`src/rtl/seg_scan_display.sv`:
```
// Time-multiplexed driver for a bank of common-anode seven-segment digits.
// Shows a load-latched hex value, or "Err or", with per-digit decimal points,
// optional leading-zero blanking and optional whole-display blinking.
// All enables and segments are active-low.
module seg_scan_display #(
  parameter int DIGITS      = 8,
  parameter int SCAN_CYCLES = 10000,
  parameter int BLINK_SCANS = 50
) (
  input  logic                  clk_g,
  input  logic                  rst,
  input  logic                  load,
  input  logic [4*DIGITS-1:0]   value,
  input  logic [DIGITS-1:0]     dp_in,
  input  logic                  error,
  input  logic                  blank_lz,
  input  logic                  blink_en,
  output logic [DIGITS-1:0]     led_en,
  output logic [6:0]            led_seg,
  output logic                  led_dp
);

  localparam int CNT_W = $clog2(SCAN_CYCLES);
  localparam int PTR_W = $clog2(DIGITS);
  localparam int FRM_W = (BLINK_SCANS > 1) ? $clog2(BLINK_SCANS) : 1;

  localparam logic [CNT_W-1:0] CNT_LAST = CNT_W'(SCAN_CYCLES - 1);
  localparam logic [PTR_W-1:0] PTR_TOP  = PTR_W'(DIGITS - 1);
  localparam logic [FRM_W-1:0] FRM_LAST = FRM_W'(BLINK_SCANS - 1);

  logic [4*DIGITS-1:0] value_q;
  logic [DIGITS-1:0]   dp_q;
  logic [CNT_W-1:0]    cnt_q, cnt_d;
  logic [PTR_W-1:0]    ptr_q, ptr_d;
  logic [FRM_W-1:0]    frm_q, frm_d;
  logic                phase_off_q, phase_off_d;
  logic [DIGITS-1:0]   en_q, en_d;
  logic [6:0]          seg_q, seg_d;
  logic                ldp_q, ldp_d;
  logic                boundary;
  logic [4*DIGITS-1:0] upper;
  logic [3:0]          nib;
  logic                lz_blank;

  // Hex nibble to active-low {g,f,e,d,c,b,a}.
  function automatic logic [6:0] hex_seg(input logic [3:0] n);
    case (n)
      4'h0: hex_seg = 7'b1000000;
      4'h1: hex_seg = 7'b1111001;
      4'h2: hex_seg = 7'b0100100;
      4'h3: hex_seg = 7'b0110000;
      4'h4: hex_seg = 7'b0011001;
      4'h5: hex_seg = 7'b0010010;
      4'h6: hex_seg = 7'b0000010;
      4'h7: hex_seg = 7'b1111000;
      4'h8: hex_seg = 7'b0000000;
      4'h9: hex_seg = 7'b0011000;
      4'hA: hex_seg = 7'b0001000;
      4'hB: hex_seg = 7'b0000011;
      4'hC: hex_seg = 7'b0100111;
      4'hD: hex_seg = 7'b0100001;
      4'hE: hex_seg = 7'b0000110;
      default: hex_seg = 7'b0001110;
    endcase
  endfunction

  // "Err or" occupies digits 4..0; anything above is blank.
  function automatic logic [6:0] err_seg(input logic [PTR_W-1:0] d);
    if (d == PTR_W'(4))      err_seg = 7'b0000110;
    else if (d == PTR_W'(3)) err_seg = 7'b0101111;
    else if (d == PTR_W'(2)) err_seg = 7'b0101111;
    else if (d == PTR_W'(1)) err_seg = 7'b0100011;
    else if (d == PTR_W'(0)) err_seg = 7'b0101111;
    else                     err_seg = 7'b1111111;
  endfunction

  // Next state of the slot counter, digit pointer and blink frame/phase.
  always_comb begin
    boundary    = (cnt_q == CNT_LAST);
    cnt_d       = boundary ? '0 : cnt_q + CNT_W'(1);
    ptr_d       = ptr_q;
    frm_d       = frm_q;
    phase_off_d = phase_off_q;
    if (boundary) ptr_d = (ptr_q == '0) ? PTR_TOP : ptr_q - PTR_W'(1);
    if (!blink_en) begin
      frm_d       = '0;
      phase_off_d = 1'b0;
    end else if (boundary && ptr_q == '0) begin
      // Frame ends on the digit-0 slot; phase flips after the last frame.
      if (frm_q == FRM_LAST) begin
        frm_d       = '0;
        phase_off_d = ~phase_off_q;
      end else begin
        frm_d = frm_q + FRM_W'(1);
      end
    end
  end

  // Decode the digit named by ptr_q; applied to the outputs at a boundary.
  always_comb begin
    upper    = value_q >> {ptr_q, 2'b00};
    nib      = value_q[{ptr_q, 2'b00} +: 4];
    lz_blank = blank_lz && (ptr_q != '0) && (upper == '0);
    en_d     = '1;
    seg_d    = 7'b1111111;
    ldp_d    = 1'b1;
    if (error) begin
      seg_d = err_seg(ptr_q);
    end else if (!lz_blank) begin
      seg_d = hex_seg(nib);
      ldp_d = ~dp_q[ptr_q];
    end
    // Phase is treated as "on" whenever blinking is disabled at this edge.
    if (!(blink_en && phase_off_q)) en_d[ptr_q] = 1'b0;
  end

  // Value and decimal-point latch, captured on load.
  always_ff @(posedge clk_g or posedge rst) begin
    if (rst) begin
      value_q <= '0;
      dp_q    <= '0;
    end else if (load) begin
      value_q <= value;
      dp_q    <= dp_in;
    end
  end

  // Scan and blink state registers.
  always_ff @(posedge clk_g or posedge rst) begin
    if (rst) begin
      cnt_q       <= '0;
      ptr_q       <= PTR_TOP;
      frm_q       <= '0;
      phase_off_q <= 1'b0;
    end else begin
      cnt_q       <= cnt_d;
      ptr_q       <= ptr_d;
      frm_q       <= frm_d;
      phase_off_q <= phase_off_d;
    end
  end

  // Output registers, updated only at slot boundaries.
  always_ff @(posedge clk_g or posedge rst) begin
    if (rst) begin
      en_q  <= '1;
      seg_q <= 7'b1111111;
      ldp_q <= 1'b1;
    end else if (boundary) begin
      en_q  <= en_d;
      seg_q <= seg_d;
      ldp_q <= ldp_d;
    end
  end

  assign led_en  = en_q;
  assign led_seg = seg_q;
  assign led_dp  = ldp_q;

endmodule

```
`config.mk`:
```
export PLATFORM = asap7
export DESIGN_NAME = seg_scan_display
export DESIGN_NICKNAME = d
export VERILOG_FILES = /design/src/rtl/seg_scan_display.sv
export SDC_FILE = /design/constraint.sdc
export NUM_CORES = 1
export LEC_CHECK = 0
export ABC_AREA = 1
export BUFFER_PORTS_ARGS = -buffer_cell BUFx2_ASAP7_75t_R
export CORE_MARGIN = 0.75
export CORE_UTILIZATION = 36
export CORNER = TC
export CTS_CLUSTER_SIZE = 14
export DETAILED_ROUTE_END_ITERATION = 8
export HOLD_SLACK_MARGIN = 15.0
export PLACE_DENSITY_LB_ADDON = 0.2
export SLEW_MARGIN = 5
export SYNTH_ARGS = -nofsm -noshare
export SYNTH_HDL_FRONTEND = slang
export SYNTH_SLANG_ARGS = --single-unit
```
`constraint.sdc`:
```
# times in ps, capacitances in fF
create_clock -name clk_g -period 650 [get_ports clk_g]
set_input_delay 32.5 -clock clk_g [delete_from_list [all_inputs] [get_ports clk_g]]
set_output_delay 32.5 -clock clk_g [all_outputs]
set_load 0.5 [all_outputs]
```
==> results of run 1 <==
==> how the worst max path moves through the flow <==
| stage | end | depth (start not counted) |
|---|---|---|
| 2_1_floorplan | led_dp | 1 |
| 3_3_place_gp | led_dp | 13 |
| 5_1_grt | led_seg[5] | 13 |
| 3_5_place_dp | led_dp | 13 |
| 4_1_cts | led_seg[5] | 13 |
| 6_report | led_seg[0] | 13 |
==> metrics by stage <==
stage	total power, uW	utilization [%]
3_5_place_dp	173	40.9
3_3_place_gp	173	40.9
6_report	280	46.4
4_1_cts	282	46.4
5_1_grt	291	46.4
2_1_floorplan	164	-
==> state kept, by name, indices dropped and copies added (netlist names) <==
signal	flops
led_en	8
frm_q	6
dp_q	8
cnt_q	14
ptr_q	3
value_q	32
led_dp	1
led_seg	7
phase_off_q	1
==> cell usage after synthesis, drive strengths merged <==
cell,instances,area (um2)
NOR2,100,9.21
DFFASRHQN,80,30.3
INV,67,3.08
NAND2,61,5.74
AO21,59,5.16
OAI21,34,3.97
AOI21,33,3.85
BUF,23,2.52
AND3,20,1.75
AND2,17,1.49
OR3,14,1.22
XOR2,12,1.94
NAND3,11,1.90
OA21,9,0.919
AND4,4,0.408
AOI211,3,0.525
OR2,3,0.262
OR5,3,0.350
AO32,2,0.233
OA22,2,0.292
OAI22,2,0.292
OR4,2,0.204
AND5,1,0.117
AOI22,1,0.146
OA211,1,0.117
TIEHI,1,0.0437
==> area by class of cell <==
type	count	area, um2	share of cell area (%)
Multi-Input combinational cell	394	40.1	41.6
Sequential cell	80	30.3	31.5
Timing Repair Buffer	191	14.0	14.5
Tie cell	80	3.50	3.63
Inverter	67	3.11	3.22
Tap cell	106	3.09	3.21
Clock inverter	7	1.39	1.44
Clock buffer	9	0.919	0.953
==> power by group through the flow <==
| stage | clock network (uW) | logic (uW) | registers, uW |
|---|---|---|---|
| 3_3_place_gp | 0 | 53.7 | 119 |
| 4_1_cts | 96.1 | 69.5 | 116 |
| 3_5_place_dp | 0 | 54.1 | 119 |
| 6_report | 94.3 | 69.4 | 116 |
| 2_1_floorplan | 0 | 45.8 | 118 |
| 5_1_grt | 101 | 73.5 | 117 |
==> per-layer routing <==
metal | up-vias | part of all wire (%) | track usage, %
M5 | 0 | 1.8 | 1.75
M6 | 0 | 0 | 0
M1 | 2269 | - | -
M3 | 149 | 51 | 15.2
M4 | 39 | 4.1 | 1.85
M2 | 3069 | 43 | 16.9
M7 | - | 0 | 0
==> critical path, delay by kind of cell, from the launching register on <==
kind	cells	cell delay, ps
compound gates	4	63
flops	1	157
buf+inv	3	103
simple gates	6	116
==> kinds of logic (layout without fill, tap and decap cells) <==
kind of cell | Yosys count | after routing | synth area share [%]
other | 1 | 80 | 0.0575
AO/OA/AOI/OAI | 146 | 146 | 20.4
AND/OR/NAND/NOR | 236 | 236 | 29.8
buffers and inverters | 90 | 274 | 7.36
flip-flops | 80 | 80 | 39.9
XOR/XNOR | 12 | 12 | 2.55
==> impl_metrics.ini, run 1 <==
[sta]
finalHoldViolations = 0
maxSlewHeadroom_pct = 28.6
hold_ws_ps = 23.2
fmax_mhz = 2160
fin_worst_skew_ps = 5.37
period_needed_ps = 464
grt_setup_unrepaired = no
setup-tns-final_ps = 0
finalCritPeriodShare_pct = 71.4
worst_pin_slew_ps = 229
fin_ws_ps = 186
slew_violations = 0
setup_violations = 0

[logic_synthesis]
synth_seq_area_share_pct = 39.9
synth-warning-count = 1
syn_inst = 565
synth_cell_types = 36
syn_area_um2 = 76.1
ys_ff_latch = 80
avgSynthCellArea_um2 = 0.135

[floorplan]
io_pins = 62
initial_core_util_pct = 36.6
dieArea_um2 = 257
die_y_um = 16.0
coreArea_um2 = 208
die_width_um = 16.0
rows = 53

[clocking]
clk_latency_ps = 68
clkSinkCount = 80
cts_hold_buf = 125
clock_path_buffers = 2
cts_resized = 0
cts_buffers = 9
cts_root_buffer = BUFx4
ctsHtreeMaxLevel = 3
clk_pin_slew_ps = 29
cts_tree = done
cts_setup_buffers = 0

[detailed_routing]
drt-initial-drc-count = 120
vias_per_cell = 5.92
routed_wl_mm = 1.47
drcViolationCount = 0
vias = 5526
wl_per_cell_um = 1.58
wl_m3_um = 755
first_pass_iters = 4
drtAntennaViolNets = 0
wl_m4_um = 61
m2_length_um = 628

[grt]
grtUsageTotal_pct = 7.36
grt_pass1_vias = 5550
grt_pass1_wl_mm = 2.51
gr-total-overflow = 0
grt_max_degree = 51

[cells_and_area]
n_antenna_cell = 0
area_growth_pct = 26.8
layout_common_cells = 186 x BUFx2, 92 x NOR2x1, 80 x DFFASRHQNx1, 80 x TIEHIx1, 60 x INVx1
drive_gt1_share_pct = 33.0
final_area_um2 = 96.4
fin_cells = 934
final_common_cell = BUFx2
num-nets-final = 869
fillers = 1193

[outcome]
status = finished, final reports clean

[power_and_ir_drop]
seqPwrFrac_pct = 41.4
sw_frac_of_total_pct = 37.8
p_switching_uw = 106
pwr-share-clk_pct = 33.7
intPower_uw = 174
p_leak_uw = 0.0673
ir_worst_vdd_uv = 934
power.density_nw_per_um2 = 2900
combinationalPowerShare_pct = 24.8

[place]
port_buffers = 61
place.gp.congestion = 0.557
dp.cells = 793
dpl_cell_area_um2 = 85.0
hpwl_mm = 1.10
dp_slack_ps = 183

[worst_setup_path]
crit_fanout = 22
cp-end-kind = flip-flop
crit_chain = BUFx3 > NOR2x1 > INVx1 > AOI21x1 > INVx1 > OAI21x1 > NOR2x2 > NAND2x2 > NOR2x2 > NAND2x2 > NOR2x2 > OAI21x1 > AOI21x1
crit_top_cell = NOR2x2
path_class = flip-flop to flip-flop
critPathArrivalTime_ps = 513
crit_path_start = ptr_q[0]
crit_slowest_cell = DFFASRHQNx1
cp.required_ps = 699
timing.rr.start = ptr_q[0]
reg2reg_slack_ps = 186
cpPeakStageDelay_ps = 157
reg2reg_to = led_seg[0]
crit_path_start_kind = flip-flop
worst-r2r-cell-count = 13

[hold_path]
hold_path.startpoint = blink_en
min_path_type = primary input to flip-flop
worstHoldPathCells = 4
worstHoldEndpoint = frm_q[3]

[flow_run]
max_cap_viol_count = 0
No activity file was read; power rests on OpenSTA's default activity.
==> run 2: changes to the inputs <==
- clock period: 650 -> 420 ps (I/O delays scaled with it)
==> run 2 against run 1 <==
Final cell count up 0.96%. Maximum frequency up 24%. Combinational power up 56%. Worst setup slack worse by 140 ps. Clock power up 55%. Global-route usage about the same. Register-to-register slack worse by 140 ps. Critical path depth down 1. Routed wire length down 0.61%. Cell area up 0.98%. Count of clock-buffer cells in the layout unchanged. Critical path type unchanged. Non-clock buffer count up 9.
==> impl_metrics.ini, run 2 (synthesis gave the netlist of run 1 again) <==
[clocking]
cts_root_buffer = BUFx4
clk_latency_ps = 67
clk_pin_slew_ps = 30
clock_path_buffers = 2
cts_buffers = 9
ctsHtreeMaxLevel = 3
clkSinkCount = 80
cts_tree = done
cts_setup_buffers = 0

[cells_and_area]
utilization_pct = 46.8
largest_reg_flops = 32
fin_cells = 943
drive_gt1_share_pct = 33.7
reg_top3 = value_q (32), cnt_q (14)
fillers = 1203
n_antenna_cell = 0
layout_common_cells = 191 x BUFx2, 92 x NOR2x1, 80 x DFFASRHQNx1, 80 x TIEHIx1, 60 x INVx1
final_common_cell = BUFx2
area_growth_pct = 28.0
num-nets-final = 878
top_register = value_q

[hold_path]
min_path_type = primary input to flip-flop
worstHoldEndpoint = value_q[21]
worstHoldPathCells = 5
hold_path.startpoint = value[21]

[flow_run]
max_cap_viol_count = 0

[power_and_ir_drop]
seqPwrFrac_pct = 41.4
intPower_uw = 270
pwr-share-clk_pct = 33.6
sw_frac_of_total_pct = 37.7
power.density_nw_per_um2 = 4450
p_leak_uw = 0.0692
p_switching_uw = 163
ir_worst_vdd_uv = 2110
combinationalPowerShare_pct = 25.0

[worst_setup_path]
timing.rr.start = ptr_q[0]
critPathArrivalTime_ps = 423
path_class = flip-flop to flip-flop
cp.required_ps = 468
cp-end-kind = flip-flop
crit_fanout = 36
reg2reg_slack_ps = 45
worst-r2r-cell-count = 12
reg2reg_to = led_dp
crit_path_start_kind = flip-flop

[sta]
worst_pin_slew_ps = 230
maxSlewHeadroom_pct = 28.2
period_needed_ps = 375
fmax_mhz = 2660
finalHoldViolations = 0
fin_worst_skew_ps = 4.87
finalCritPeriodShare_pct = 89.4
setup_violations = 0
slew_violations = 0
setup-tns-final_ps = 0
grt_setup_unrepaired = no

[floorplan]
io_pins = 62
dieArea_um2 = 257
die_y_um = 16.0
rows = 53
die_width_um = 16.0
coreArea_um2 = 208
initial_core_util_pct = 36.6

[detailed_routing]
routed_wl_mm = 1.46
vias_per_cell = 5.89
wl_per_cell_um = 1.55
first_pass_iters = 4
vias = 5550
drtAntennaViolNets = 0
drcViolationCount = 0
drt-initial-drc-count = 108

[outcome]
status = finished, final reports clean

[grt]
gr-total-overflow = 0
grt_pass1_wl_mm = 2.50
grt_pass1_vias = 5532
grt_max_degree = 64
grtUsageTotal_pct = 7.32

[place]
port_buffers = 61
place.gp.congestion = 0.575
hpwl_mm = 1.10
dp.cells = 797
## run 2: routing by layer
layer  share of wire, %  track usage [%]  vias to the layer above  wire length, um
M1                    -                -                     2287                -
M2                   43             17.1                     3063              636
M3                   50             14.9                      160              732
M4                  4.4             1.88                       40               65
M5                  2.0             1.75                        0               30
M6                    0                0                        0                0
M7                    0                0                        -                0
## run 2: how the worst max path moves through the flow
| stage | depth (start not counted) | startpoint | to |
|---|---|---|---|
| 6_report | 12 | ptr_q[0] | led_dp |
| 5_1_grt | 12 | ptr_q[0] | led_dp |
| 4_1_cts | 12 | ptr_q[0] | led_dp |
| 3_5_place_dp | 12 | ptr_q[0] | led_dp |
| 3_3_place_gp | 12 | ptr_q[0] | led_dp |
| 2_1_floorplan | 1 | rst | led_dp |
## run 2: layout make-up
cell class                      instances  area [um2]  share of cell area (%)
Multi-Input combinational cell        394        40.1                    41.2
Sequential cell                        80        30.3                    31.1
Timing Repair Buffer                  200        14.9                    15.3
Tie cell                               80        3.50                    3.59
Inverter                               67        3.11                    3.19
Tap cell                              106        3.09                    3.17
Clock inverter                          7        1.39                    1.42
Clock buffer                            9       0.919                   0.943
## run 2: metrics by stage
step / hold WS (ps) / cell area (um2) / power (uW) / setup WS (ps)
6_report: 19.1 / 97.4 / 433 / 44.6
5_1_grt: 15.3 / 97.4 / 452 / 32.2
4_1_cts: 15.2 / 97.1 / 437 / 48.2
3_5_place_dp: 44.8 / 85.6 / 269 / 47.9
3_3_place_gp: 44.6 / 85.6 / 268 / 54.5
2_1_floorplan: 28.1 / 79.5 / 254 / 62.3
## run 2: critical path, cell delays in order, from the launching register on
cell	delay (ps)
DFFASRHQNx1	84
BUFx6f	47
NAND2x1	36
AOI21x1	21
INVx1	15
OAI21x1	16
NOR2x2	26
NAND2x2	21
NOR2x2	15
NAND2x2	11
NOR2x2	23
INVx2	16
AOI22x1	15
## run 2: power by group through the flow
stage	combinational [uW]	clock, uW	sequential [uW]
2_1_floorplan	70.9	0	183
4_1_cts	108	149	180
6_report	108	146	179
3_3_place_gp	83.3	0	185
5_1_grt	115	157	180
3_5_place_dp	83.8	0	185
## run 2: repair_timing
item                                   4_1_cts  5_1_grt
endpoints found under the hold margin       96        5
gates resized for setup                      0        0
hold buffers                               127        3
==> run 3: changes to the inputs <==
- CORE_UTILIZATION: 36 -> 54
==> run 3 against run 2 <==
Critical path type unchanged. Flip-flop and latch count did not move. Utilization rose by 23 points. Cell area fell by 1.5%. Worst setup slack got worse by 0.12 ps. Via count rose by 3.5%.
==> impl_metrics.ini, run 3 (synthesis gave the netlist of run 1 again) <==
[cells_and_area]
drive_gt1_share_pct = 33.3
n_antenna_cell = 0
top_register = value_q
num-nets-final = 873
final_common_cell = BUFx2
layout_common_cells = 189 x BUFx2, 92 x NOR2x1, 80 x DFFASRHQNx1, 80 x TIEHIx1, 60 x INVx1
area_growth_pct = 26.0
fillers = 700
utilization_pct = 69.8
reg_top3 = value_q (32), cnt_q (14)
final_area_um2 = 95.9
fin_cells = 918
largest_reg_flops = 32

[floorplan]
die_y_um = 13.4
initial_core_util_pct = 55.4
die_width_um = 13.4
rows = 43
dieArea_um2 = 179
io_pins = 62
coreArea_um2 = 137

[place]
hpwl_mm = 1.03
port_buffers = 61
place.gp.congestion = 0.579
dp.cells = 776
dpl_cell_area_um2 = 84.8

[power_and_ir_drop]
power.density_nw_per_um2 = 4620
p_switching_uw = 143
sw_frac_of_total_pct = 32.3
combinationalPowerShare_pct = 24.6
seqPwrFrac_pct = 40.6
p_leak_uw = 0.0685
intPower_uw = 299
ir_worst_vdd_uv = 2370
pwr-share-clk_pct = 34.8

[clocking]
cts_buffers = 9
cts_tree = done
cts_root_buffer = BUFx4
clk_latency_ps = 64
cts_resized = 0
clkSinkCount = 80
ctsHtreeMaxLevel = 3
clk_pin_slew_ps = 24
clock_path_buffers = 2

[sta]
setup-tns-final_ps = 0
finalCritPeriodShare_pct = 89.4
period_needed_ps = 376
worst_pin_slew_ps = 174
finalHoldViolations = 0
setup_violations = 0
grt_setup_unrepaired = no
maxSlewHeadroom_pct = 45.7
slew_violations = 0
fmax_mhz = 2660
fin_worst_skew_ps = 3.91

[worst_setup_path]
critPathArrivalTime_ps = 421
crit_fanout = 24
cp_top_family = simple AND/OR/NAND/NOR gates
crit_path_start_kind = flip-flop
critPathBufInv = 2
cpPeakStageDelay_ps = 85
path_class = flip-flop to flip-flop
crit_slowest_cell = DFFASRHQNx1
crit_chain = BUFx3 > NOR2x1 > INVx1 > AOI21x1 > OAI21x1 > NAND2x2 > NOR2x2 > NOR2x1 > XOR2x1 > OAI21x1 > AOI21x1
cp.required_ps = 466
cp-end-kind = flip-flop

[hold_path]
min_path_type = primary input to asynchronous set/reset pin

[grt]
gr-total-overflow = 0
grt_max_degree = 51
grtUsageTotal_pct = 10.6
grt_pass1_wl_mm = 2.47
grt_pass1_vias = 5396

[detailed_routing]
wl_per_cell_um = 1.57
routed_wl_mm = 1.44
first_pass_iters = 4
vias_per_cell = 6.26
drt-initial-drc-count = 100
drtAntennaViolNets = 0
vias = 5746
drcViolationCount = 0

[flow_run]
max_cap_viol_count = 0

[outcome]
status = finished, final reports clean
[run 3: routing by layer]
metal | GRT usage (%) | wire, um | up-vias
M1 | - | - | 2277
M2 | 24.8 | 551 | 3132
M3 | 21.8 | 750 | 286
M4 | 2.06 | 96 | 51
M5 | 3.19 | 43 | 0
M6 | 0 | 0 | 0
M7 | 0 | 0 | -
[run 3: path summary, 6_finish.rpt]
kind / endpoint / slack [ps] / from / cells after the start
max reg2reg: led_seg[3] / 44 / ptr_q[0] / 11
min reg2reg: cnt_q[0] / 56 / cnt_q[0] / 0
max in group asynchronous: led_en[3] / 272 / rst / 5
min: dp_q[1] / 18 / rst / 4
min in group clk_g: phase_off_q / 20 / blink_en / 4
max: led_seg[3] / 44 / ptr_q[0] / 11
[run 3: metrics by stage]
step | setup WS [ps] | power [uW] | hold WS (ps)
finish | 44.4 | 442 | 17.9
global route | 30.7 | 457 | 16.7
CTS | 45.5 | 442 | 17.4
detailed placement | 46.7 | 268 | 44.7
global placement | 52.7 | 267 | 44.5
floorplan | 62.3 | 254 | 28.1
[run 3: power by group through the flow]
stage	Sequential, uW	Combinational, uW	Clock, uW
final	180	109	154
after floorplan	183	70.9	0
after global routing	181	115	162
after CTS	180	107	155
after detailed placement	184	83.6	0
after global placement	184	82.6	0
[run 3: tightest hold or removal path, cell delays in order]
cell,delay (ps)
BUFx2,15
BUFx2,17
BUFx2,18
INVx2,53
[run 3: final cells by class]
type	instances	area [um2]	share of cell area, %
repair buffers	195	14.4	15.1
tie cells	80	3.50	3.65
multi-input cells	394	40.1	41.8
clock inverters	1	0.0729	0.0760
well taps	86	2.51	2.62
flip-flops and latches	80	30.3	31.6
inverters	67	3.09	3.22
clock buffers	15	1.82	1.90
[run 3: what timing repair did]
item                                   CTS  global route
hold buffers                           126             0
setup buffers                            0             0
endpoints found under the hold margin   71             0
